`config.mk`:
```
export PLATFORM = asap7
export DESIGN_NAME = rv32i_wb_fetch
export DESIGN_NICKNAME = d
export VERILOG_FILES = /design/src/rtl/rv32i_wb_pkg.sv /design/src/rtl/rv32i_wb_fetch.sv
export SDC_FILE = /design/constraint.sdc
export NUM_CORES = 1
export LEC_CHECK = 0
export BUFFER_PORTS_ARGS = -buffer_cell BUFx3_ASAP7_75t_R
export CAP_MARGIN = 0
export CORE_MARGIN = 1.2
export CORE_UTILIZATION = 33
export CORNER = TC
export CTS_CLUSTER_DIAMETER = 10
export DETAILED_ROUTE_END_ITERATION = 8
export PLACE_DENSITY = 0.56
export SLEW_MARGIN = 20
export SYNTH_ARGS = -nofsm -noshare
export SYNTH_HDL_FRONTEND = slang
export SYNTH_SLANG_ARGS = --single-unit
```
`constraint.sdc`:
```
# times in ps, capacitances in fF
create_clock -name clk_i -period 315 [get_ports clk_i]
set_input_delay 31.5 -clock clk_i [delete_from_list [all_inputs] [get_ports clk_i]]
set_output_delay 31.5 -clock clk_i [all_outputs]
set_load 5 [all_outputs]
```
`src/rtl/rv32i_wb_pkg.sv`:
```
// Shared Wishbone widths and fetch-unit types for the RV32I front end.
package rv32i_wb_pkg;

  localparam int unsigned WB_ADDR_WIDTH = 32;
  localparam int unsigned WB_DATA_WIDTH = 32;
  localparam int unsigned WB_SEL_WIDTH  = WB_DATA_WIDTH / 8;

  typedef enum logic [1:0] {
    S_IDLE  = 2'd0,
    S_BUS   = 2'd1,
    S_DRAIN = 2'd2,
    S_HALT  = 2'd3
  } fetch_state_e;

  function automatic logic [31:0] word_align(input logic [31:0] addr);
    return {addr[31:2], 2'b00};
  endfunction

endpackage

```
`src/rtl/rv32i_wb_fetch.sv`:
```
// Instruction fetch unit: one classic Wishbone read at a time into a
// single-entry output slot, with redirect, error halt and optional ack timeout.
module rv32i_wb_fetch
  import rv32i_wb_pkg::*;
#(
  parameter logic [31:0] RESET_PC        = 32'h0000_0000,
  parameter int unsigned MAX_WAIT_CYCLES = 32'd0
) (
  input  logic                     clk_i,
  input  logic                     rst_ni,
  input  logic                     redirect_valid_i,
  input  logic [31:0]              redirect_pc_i,
  output logic                     instr_valid_o,
  input  logic                     instr_ready_i,
  output logic [31:0]              instr_o,
  output logic [31:0]              instr_pc_o,
  output logic                     instr_err_o,
  output logic                     wb_cyc_o,
  output logic                     wb_stb_o,
  output logic                     wb_we_o,
  output logic [WB_SEL_WIDTH-1:0]  wb_sel_o,
  output logic [WB_ADDR_WIDTH-1:0] wb_adr_o,
  output logic [WB_DATA_WIDTH-1:0] wb_dat_o,
  input  logic [WB_DATA_WIDTH-1:0] wb_dat_i,
  input  logic                     wb_ack_i,
  input  logic                     wb_err_i,
  input  logic                     wb_stall_i
);

  fetch_state_e state_r, state_s;
  logic [31:0]  pc_r, adr_r, cnt_r, instr_r, ipc_r;
  logic         cyc_r, valid_r, err_r;
  logic         slot_free_s, resp_s, timeout_s;
  logic         issue_s, deliver_s, fault_s;
  logic         stall_unused_s;

  // Stall only stretches a classic cycle; the held address already covers it.
  assign stall_unused_s = wb_stall_i;

  assign slot_free_s = !valid_r || instr_ready_i;
  assign resp_s      = wb_ack_i || wb_err_i;
  assign timeout_s   = (MAX_WAIT_CYCLES != 32'd0) && (state_r == S_BUS) &&
                       (cnt_r == MAX_WAIT_CYCLES - 32'd1);

  // State register.
  always_ff @(posedge clk_i or negedge rst_ni) begin
    if (!rst_ni) state_r <= S_IDLE;
    else         state_r <= state_s;
  end

  // Next-state logic; a redirect always wins over a response or a ready.
  always_comb begin
    state_s = state_r;
    case (state_r)
      S_IDLE: begin
        if (!redirect_valid_i && slot_free_s) state_s = S_BUS;
        else                                  state_s = S_IDLE;
      end
      S_BUS: begin
        if (redirect_valid_i)                     state_s = resp_s ? S_IDLE : S_DRAIN;
        else if (wb_err_i)                        state_s = S_HALT;
        else if (wb_ack_i)                        state_s = S_IDLE;
        else if (timeout_s)                       state_s = S_HALT;
        else                                      state_s = S_BUS;
      end
      S_DRAIN: begin
        if (resp_s) state_s = S_IDLE;
        else        state_s = S_DRAIN;
      end
      S_HALT: begin
        if (redirect_valid_i) state_s = S_IDLE;
        else                  state_s = S_HALT;
      end
      default: state_s = S_IDLE;
    endcase
  end

  // Per-cycle actions decoded from the current and next state.
  always_comb begin
    issue_s   = 1'b0;
    deliver_s = 1'b0;
    fault_s   = 1'b0;
    if (state_r == S_IDLE && state_s == S_BUS) issue_s = 1'b1;
    else                                       issue_s = 1'b0;
    if (state_r == S_BUS && !redirect_valid_i) begin
      if (wb_err_i)      fault_s   = 1'b1;
      else if (wb_ack_i) deliver_s = 1'b1;
      else if (timeout_s) fault_s  = 1'b1;
      else               deliver_s = 1'b0;
    end else begin
      fault_s = 1'b0;
    end
  end

  // Bus request, PC and timeout counter.
  always_ff @(posedge clk_i or negedge rst_ni) begin
    if (!rst_ni) begin
      cyc_r <= 1'b0;
      adr_r <= 32'h0000_0000;
      cnt_r <= 32'h0000_0000;
      pc_r  <= word_align(RESET_PC);
    end else begin
      cyc_r <= (state_s == S_BUS) || (state_s == S_DRAIN);
      if (issue_s) begin
        adr_r <= pc_r;
        cnt_r <= 32'h0000_0000;
      end else if (state_r == S_BUS) begin
        cnt_r <= cnt_r + 32'd1;
      end else begin
        cnt_r <= cnt_r;
      end
      if (redirect_valid_i) pc_r <= word_align(redirect_pc_i);
      else if (deliver_s)   pc_r <= pc_r + 32'd4;
      else                  pc_r <= pc_r;
    end
  end

  // Output slot: filled only from S_BUS, which is entered with the slot empty.
  always_ff @(posedge clk_i or negedge rst_ni) begin
    if (!rst_ni) begin
      valid_r <= 1'b0;
      instr_r <= 32'h0000_0000;
      ipc_r   <= 32'h0000_0000;
      err_r   <= 1'b0;
    end else if (redirect_valid_i) begin
      valid_r <= 1'b0;
    end else if (deliver_s) begin
      valid_r <= 1'b1;
      instr_r <= wb_dat_i;
      ipc_r   <= adr_r;
      err_r   <= 1'b0;
    end else if (fault_s) begin
      valid_r <= 1'b1;
      instr_r <= 32'h0000_0000;
      ipc_r   <= adr_r;
      err_r   <= 1'b1;
    end else if (valid_r && instr_ready_i) begin
      valid_r <= 1'b0;
    end else begin
      valid_r <= valid_r;
    end
  end

  assign wb_cyc_o      = cyc_r;
  assign wb_stb_o      = cyc_r;
  assign wb_we_o       = 1'b0;
  assign wb_sel_o      = {WB_SEL_WIDTH{1'b1}};
  assign wb_adr_o      = adr_r;
  assign wb_dat_o      = {WB_DATA_WIDTH{1'b0}};
  assign instr_valid_o = valid_r;
  assign instr_o       = instr_r;
  assign instr_pc_o    = ipc_r;
  assign instr_err_o   = err_r;

endmodule

```
==> results.cfg, run 1 <==
[logic_synthesis]
ys_seq_elements = 127
synth_comb_area_leader = compound AO/OA/AOI/OAI gates
synthCells = 662
syn-cell-area_um2 = 92.3
synth_xor_area_share_pct = 0.174
synth.avg_cell_area_um2 = 0.139
ys_types = 28
synthAdderAreaFrac_pct = 0
yosysSeqAreaShare_pct = 52.1
synth_compound_area_share_pct = 20.1
synth-simple-area-share_pct = 14.7
yosysWarningCount = 1

[die]
die_h_um = 19.1
ioPinCount = 208
core_um2 = 274
die-area_um2 = 366
start_util_pct = 33.7
die_w_um = 19.1
rows = 61

[placement]
place_hpwl_mm = 1.66
dp.cells = 1082
gp_congestion = 0.521
io_buffer_count = 163

[worst_setup_path]
cp-end-kind = flip-flop
cp-start-kind = flip-flop
arrival_ps = 383
crit_type = reg -> reg
r2r_cells = 6
reg2reg_from = pc_r[11]
crit_start = pc_r[11]
worst_ep_required_time_ps = 390
crit_fanout = 4

[sta]
post-route-min-period_ps = 308
period_share_pct = 97.8
whs_ps = 5.38
finClkSkew_ps = 5.58
max_slew_margin_pct = 55.9
final_hold_viol_count = 0
drv_slew = 0
worstMarginPinSlew_ps = 141
setup_viol_count_final = 0
max_freq_mhz = 3250

[power_and_ir_drop]
ir_drop_uv = 9430
power_w = 0.00239
power_leakage_nw = 99.1
p_per_area_nw_per_um2 = 17800

[layout]
fin_cells = 1290
fin_util_pct = 49.1
nets = 1226
final_cell_mix = BUFx3 (205), BUFx2 (172), INVx1 (139)
syn_to_final_growth_pct = 45.7
num_antenna_cells = 0
layout_commonest_cell = BUFx3
nFillCells = 1486
drive_gt1_share_pct = 43.5

[cts]
htree_num_levels = 4
clock_latency_ps = 84
cts_resized = 0
numCtsBuffers = 17
root_buffer = BUFx4
clock_tree.buffer_depth = 2
cts.sinks = 127
clkTransAtPathRegs_ps = 15
cts_tree = done

[run]
cap_violations = 0

[routing]
vias = 7635
drt-total-wl_mm = 2.27
ant_nets = 0
drc = 0
drtIter0Drc = 195
wl_per_cell_um = 1.76
viasPerCell = 5.92
first_pass_iters = 4

[hold_path]
worstHoldPathType = in -> reg
holdPathStages = 5
min_from = instr_ready_i

[grt]
grt_usage_pct = 7.54
grt_pass1_vias = 7166
grt_max_degree = 52
grt_pass1_wl_mm = 3.53
grt_remaining_overflow = 0

[outcome]
outcome = complete, no violations
[per-stage QoR]
step | cell area, um2 | worst slack, ps | setup TNS [ps]
after floorplan | 99.6 | 3.38 | 0
after global placement | 116 | 13.4 | 0
after detailed placement | 116 | 11.9 | 0
after CTS | 133 | 8.24 | 0
after global routing | 135 | -0.191 | -0.191
final | 135 | 6.90 | 0
[per-layer routing]
layer	GRT usage [%]	wire length, um	share of wire [%]	vias to the layer above
M7	0	0	0	-
M6	0	0	0	0
M5	3.06	119	5.2	0
M4	3.44	232	10	120
M3	14.3	1050	46	460
M2	16.5	870	38	4113
M1	-	-	-	2942
[critical path, cell delays in order (launching register included)]
cell         delay, ps
DFFASRHQNx1         70
BUFx3               27
OR5x1               45
OR3x2               37
OR5x1               54
AND2x2              25
AO222x2             41
[cell families after synthesis]
kind of cell	Yosys count
xor+xnor	1
buf+inv	217
compound gates	167
flops	127
simple gates	148
other cells	2
[worst paths after layout]
kind | to | slack (ps)
max in group asynchronous | instr_o[20] | 202
hold / removal | instr_valid_o | 5
setup / recovery | pc_r[28] | 7
hold reg to reg | instr_pc_o[21] | 64
min in group asynchronous | instr_pc_o[29] | 18
setup reg to reg | pc_r[28] | 7
[registers in the layout, indices dropped and copies added, names as in the netlist]
signal	cells
instr_valid_o	1
pc_r	30
wb_cyc_o	1
wb_adr_o	30
state_r	2
instr_err_o	1
instr_o	32
instr_pc_o	30
[synthesized netlist by cell type]
library cell / instances / area share [%]
INVx1: 139 / 6.6
DFFASRHQNx1: 127 / 52
BUFx2: 76 / 6.0
NAND2x1: 63 / 6.0
OA21x2: 63 / 7.0
AO22x1: 37 / 5.3
AO21x1: 36 / 3.4
OR3x1: 18 / 1.7
AO32x1: 13 / 1.6
OR2x2: 13 / 1.2
OR4x1: 12 / 1.3
NOR2x1: 11 / 1.0
AO221x1: 9 / 1.4
AND2x2: 8 / 0.76
AND4x1: 8 / 0.88
OR5x1: 7 / 0.88
AND3x1: 5 / 0.47
AO222x2: 3 / 0.57
OAI21x1: 3 / 0.38
BUFx3: 2 / 0.19
NOR3x1: 2 / 0.35
AOI211x1: 1 / 0.19
AOI21x1: 1 / 0.13
OA211x2: 1 / 0.13
OR3x2: 1 / 0.11
TIEHIx1: 1 / 0.047
TIELOx1: 1 / 0.047
XOR2x2: 1 / 0.17
[cell type report]
type                            instances  area, um2  area share [%]
Sequential cell                       127       48.1            35.8
Tie cell                              168       7.35            5.46
Timing Repair Buffer                  386       32.1            23.9
Tap cell                              122       3.56            2.64
Clock buffer                           17       3.37            2.50
Inverter                              139       6.08            4.52
Multi-Input combinational cell        316       32.3            24.0
Clock inverter                         15       1.59            1.18
[repair_timing]
action,CTS,global route
hold buffers,163,9
setup buffers,0,2
endpoints found under the setup margin,0,3
hold endpoints to repair,113,10
[report_power, final]
group | switching, W | internal [W]
Clock | 0.000228 | 0.000247
Sequential | 0.0000847 | 0.000692
Combinational | 0.000633 | 0.000508
No activity file was read; power rests on OpenSTA's default activity.
==> run 2, diff against run 1 <==
--- a/config.mk
+++ b/config.mk
@@ -7,7 +7,6 @@
 export LEC_CHECK = 0
 export BUFFER_PORTS_ARGS = -buffer_cell BUFx3_ASAP7_75t_R
 export CAP_MARGIN = 0
-export CORE_MARGIN = 1.2
 export CORE_UTILIZATION = 33
 export CORNER = TC
 export CTS_CLUSTER_DIAMETER = 10
==> results.cfg, run 2 (synthesized netlist as in run 1, its figures left out) <==
[hold_path]
min_from = redirect_pc_i[10]
worstHoldPathType = in -> reg
min_to = pc_r[10]
holdPathStages = 4

[die]
ioPinCount = 208
die_h_um = 18.7
rows = 61
start_util_pct = 33.6
core_um2 = 275
die_w_um = 18.7
die-area_um2 = 351

[cts]
htree_num_levels = 4
clock_latency_ps = 84
cts_tree = done
clock_tree.buffer_depth = 2
numCtsBuffers = 17
cts.sinks = 127
root_buffer = BUFx4
clkTransAtPathRegs_ps = 15

[routing]
wl_m4_um = 244
drt-total-wl_mm = 2.19
wl_m3_mm = 1.02
wl_m2_um = 824
drc = 0
drtIter0Drc = 166
viasPerCell = 5.94
ant_nets = 0
vias = 7539
wl_per_cell_um = 1.72
first_pass_iters = 4

[placement]
place_hpwl_mm = 1.56
gp_congestion = 0.552
io_buffer_count = 163

[power_and_ir_drop]
p_per_area_nw_per_um2 = 18000
ir_drop_uv = 7620
power_leakage_nw = 97.7

[worst_setup_path]
r2r_slack_ps = 15
cp-start-kind = flip-flop
cp-end-kind = flip-flop
reg2reg_to = pc_r[28]
worst_ep_required_time_ps = 391
arrival_ps = 376
r2r_cells = 5
crit_type = reg -> reg
reg2reg_from = pc_r[6]
crit_fanout = 4
crit_start = pc_r[6]

[run]
cap_violations = 0

[sta]
post-route-min-period_ps = 300
rsz0062_at_grt = no
worstMarginPinSlew_ps = 186
max_slew_margin_pct = 42.0
setup_viol_count_final = 0
fin_tns_setup_ps = 0
finClkSkew_ps = 5.48
max_freq_mhz = 3330
drv_slew = 0
period_share_pct = 95.2
whs_ps = 2.91
final_hold_viol_count = 0

[layout]
drive_gt1_share_pct = 42.5
final_cell_mix = BUFx3 (193), BUFx2 (161), INVx1 (139)
largest_register_ff_count = 32
nets = 1206
syn_to_final_growth_pct = 44.3
num_antenna_cells = 0
layout_commonest_cell = BUFx3

[grt]
grt_pass1_wl_mm = 3.44
grt_max_degree = 80
grt_pass1_vias = 7133
grt.busiest_layer = M2
globalRoutem2Util_pct = 16.7
grt_remaining_overflow = 0
grtUsagem4_pct = 3.58
grtUsagem3_pct = 14.9
grt_usage_pct = 7.69

[outcome]
outcome = complete, no violations
run 2: stage by stage:
step | area, um2 | util [%] | total power [W] | std cells | setup slack (ps)
detailed placement | 116 | 42.2 | 0.00185 | 1077 | 17.8
finish | 133 | 48.5 | 0.00240 | 1270 | 15.0
global placement | 116 | 42.2 | 0.00185 | 1077 | 20.4
CTS | 133 | 48.4 | 0.00242 | 1266 | 16.3
floorplan | 99.6 | - | 0.00150 | 828 | 3.38
global route | 133 | 48.5 | 0.00249 | 1270 | 9.04
run 2: routing by layer:
layer  share of wire [%]  vias to the layer above
M5                   4.6                        0
M1                     -                     2902
M6                     0                        0
M4                    11                      119
M7                     0                        -
M2                    38                     4045
M3                    47                      473
run 2: critical path, cell delays in order (launching register included):
cell,delay (ps)
DFFASRHQNx1,68
OR5x1,64
OR3x2,41
OR5x1,53
AND2x2,25
AO222x2,41
run 2: how the worst max path moves through the flow:
stage / to / slack [ps]
final: pc_r[28] / 15
after detailed placement: pc_r[22] / 18
after floorplan: pc_r[28] / 3
after global placement: pc_r[21] / 20
after global routing: pc_r[28] / 9
after CTS: pc_r[28] / 16
run 2: final cells by class:
cell class,instances,area [um2]
Timing Repair Buffer,366,30.4
Fill cell,1512,142
Tap cell,122,3.56
Sequential cell,127,48.1
Tie cell,168,7.35
Clock buffer,19,3.78
Clock inverter,13,1.66
Multi-Input combinational cell,316,32.3
Inverter,139,6.08
run 2: report_power, final:
| part | total, W | switching, W | internal [W] |
|---|---|---|---|
| registers | 0.000778 | 0.0000855 | 0.000693 |
| clock network | 0.000494 | 0.000224 | 0.000271 |
| logic | 0.00113 | 0.000629 | 0.000501 |
| total | 0.00240 | 0.000938 | 0.00146 |
run 2: what timing repair did:
item | CTS | global route
setup buffers | 0 | 0
hold endpoints to repair | 109 | 4
hold buffers | 157 | 4
gates resized for setup | 0 | 0
==> run 3, diff against run 2 <==
--- a/config.mk
+++ b/config.mk
@@ -5,6 +5,7 @@
 export SDC_FILE = /design/constraint.sdc
 export NUM_CORES = 1
 export LEC_CHECK = 0
+export ABC_AREA = 1
 export BUFFER_PORTS_ARGS = -buffer_cell BUFx3_ASAP7_75t_R
 export CAP_MARGIN = 0
 export CORE_UTILIZATION = 33
==> results.cfg, run 3 <==
[outcome]
outcome = complete, no violations

[die]
ioPinCount = 208
die_w_um = 19.3
die-area_um2 = 373
start_util_pct = 33.7
rows = 63
die_h_um = 19.3
core_um2 = 294

[layout]
nFillCells = 1599
nets = 1248
largest_register_ff_count = 32
final_cell_mix = BUFx3 (180), BUFx2 (170), TIEHIx1 (131)
drive_gt1_share_pct = 37.7
num_antenna_cells = 0
design_area_um2 = 138
layout_commonest_cell = BUFx3
syn_to_final_growth_pct = 39.1

[routing]
drc = 0
ant_nets = 0
drtIter0Drc = 121
first_pass_iters = 4
vias = 7693
wl_per_cell_um = 1.77
drt-total-wl_mm = 2.33
viasPerCell = 5.85

[sta]
fin_tns_setup_ps = 0
period_share_pct = 88.7
max_freq_mhz = 3580
finClkSkew_ps = 4.87
post-route-min-period_ps = 279
max_slew_margin_pct = 64.2
final_hold_viol_count = 0
drv_slew = 0
worstMarginPinSlew_ps = 114
whs_ps = 3.00
setup_viol_count_final = 0
rsz0062_at_grt = no

[logic_synthesis]
ys_types = 31
synth.avg_cell_area_um2 = 0.138
ys_seq_elements = 127
yosysMostFrequentCell = DFFASRHQNx1
synth_common_cells = DFFASRHQNx1 (127), INVx1 (114), NOR2x1 (103), AO21x1 (72), BUFx2 (67)
synth_top_area_cell = DFFASRHQNx1
synthFlopType = DFFASRHQNx1
yosysSeqAreaShare_pct = 48.7
ys_async_sr_fraction_pct = 100
yosysWarningCount = 1
syn-cell-area_um2 = 98.9
synthCells = 719
netlist.area_leader.share_pct = 48.7
yosys-top-cells-area = DFFASRHQNx1 (49%), NOR2x1 (9.1%), AO21x1 (6.4%), NAND2x1 (5.8%), INVx1 (5.0%)

[worst_setup_path]
crit_type = reg -> reg
cp-start-kind = flip-flop
cp-end-kind = flip-flop
crit_fanout = 34
worst_ep_required_time_ps = 381
arrival_ps = 346

[hold_path]
worstHoldPathType = in -> async

[cts]
clock_tree.buffer_depth = 2
cts_resized = 0
root_buffer = BUFx4
cts_tree = done
cts_hold_buffers = 150
cts_setup_buffers = 0
clock_latency_ps = 84
htree_num_levels = 4
clkTransAtPathRegs_ps = 15
cts.sinks = 127
numCtsBuffers = 17

[grt]
grt_remaining_overflow = 0
grt_usage_pct = 7.71
grt_max_degree = 45
grt_pass1_wl_mm = 3.66
grt_pass1_vias = 7472

[placement]
place_hpwl_mm = 1.64
place_area_um2 = 120
io_buffer_count = 163
gp_congestion = 0.553

[run]
cap_violations = 0

[power_and_ir_drop]
ir_drop_uv = 6120
power_leakage_nw = 96.8
p_per_area_nw_per_um2 = 17800
## run 3: cell types whose count changed in the layout (fill, tap and decap cells not counted), sizes merged, moves of 20 or more
cell	before	now
INV	150	128
AO32	13	33
NOR2	11	112
OA21	63	23
AO21	36	73
OAI21	3	39
AO22	37	0
## run 3: kinds of logic after synthesis
family | share of synthesized area [%]
buffers and inverters | 11.9
other | 0.0884
and+or+nand+nor | 19.4
DFF | 48.7
AOI/OAI and AO/OA | 18.7
xor gates and xnor gates | 1.31
## run 3: path summary, 6_finish.rpt
path,cells after the start,from,to,slack (ps)
max reg2reg,6,state_r[0],instr_o[30],36
max,6,state_r[0],instr_o[30],36
max in group asynchronous,6,rst_ni,state_r[1],219
min reg2reg,1,instr_valid_o,instr_valid_o,60
min in group clk_i,4,wb_dat_i[23],instr_o[23],5
min,4,rst_ni,wb_adr_o[19],3
## run 3: cell type report
class | count | area (um2) | share of cell area, %
Inverter | 117 | 5.18 | 3.76
Tap cell | 126 | 3.67 | 2.67
Timing Repair Buffer | 356 | 29.4 | 21.4
Sequential cell | 127 | 48.1 | 35.0
Tie cell | 168 | 7.35 | 5.34
Clock buffer | 21 | 3.89 | 2.83
Multi-Input combinational cell | 390 | 38.9 | 28.3
Clock inverter | 11 | 1.01 | 0.731
## run 3: power breakdown
group	internal [W]	switching, W
combinational	0.000489	0.000694
sequential	0.000688	0.0000986
clock	0.000269	0.000214
## run 3: metal layers
metal | wire length [um] | global-route usage [%] | share of wire (%) | vias to the layer above
M3 | 1150 | 16.1 | 49 | 429
M6 | 0 | 0 | 0 | 0
M2 | 849 | 15.9 | 36 | 4149
M7 | 0 | 0 | 0 | -
M4 | 212 | 3.30 | 9.1 | 143
M5 | 122 | 2.47 | 5.2 | 0
M1 | - | - | - | 2972
## run 3: metrics by stage
step                      utilization (%)  cells  worst slack, ps  power, W
after detailed placement             40.8   1114             46.0   0.00193
after floorplan                         -    885             52.0   0.00159
final                                46.8   1316             35.7   0.00245
after global placement               40.8   1114             47.5   0.00193
after global routing                 46.8   1316             23.6   0.00254
after CTS                            46.2   1296             38.5   0.00247
## run 3: critical path: stages, from the launching register on
cell and delay [ps]:
DFFASRHQNx1 73, NOR2x2 27, NAND2x1 27, NOR2x2 19, INVx2 46, AO32x1 39, BUFx2 19
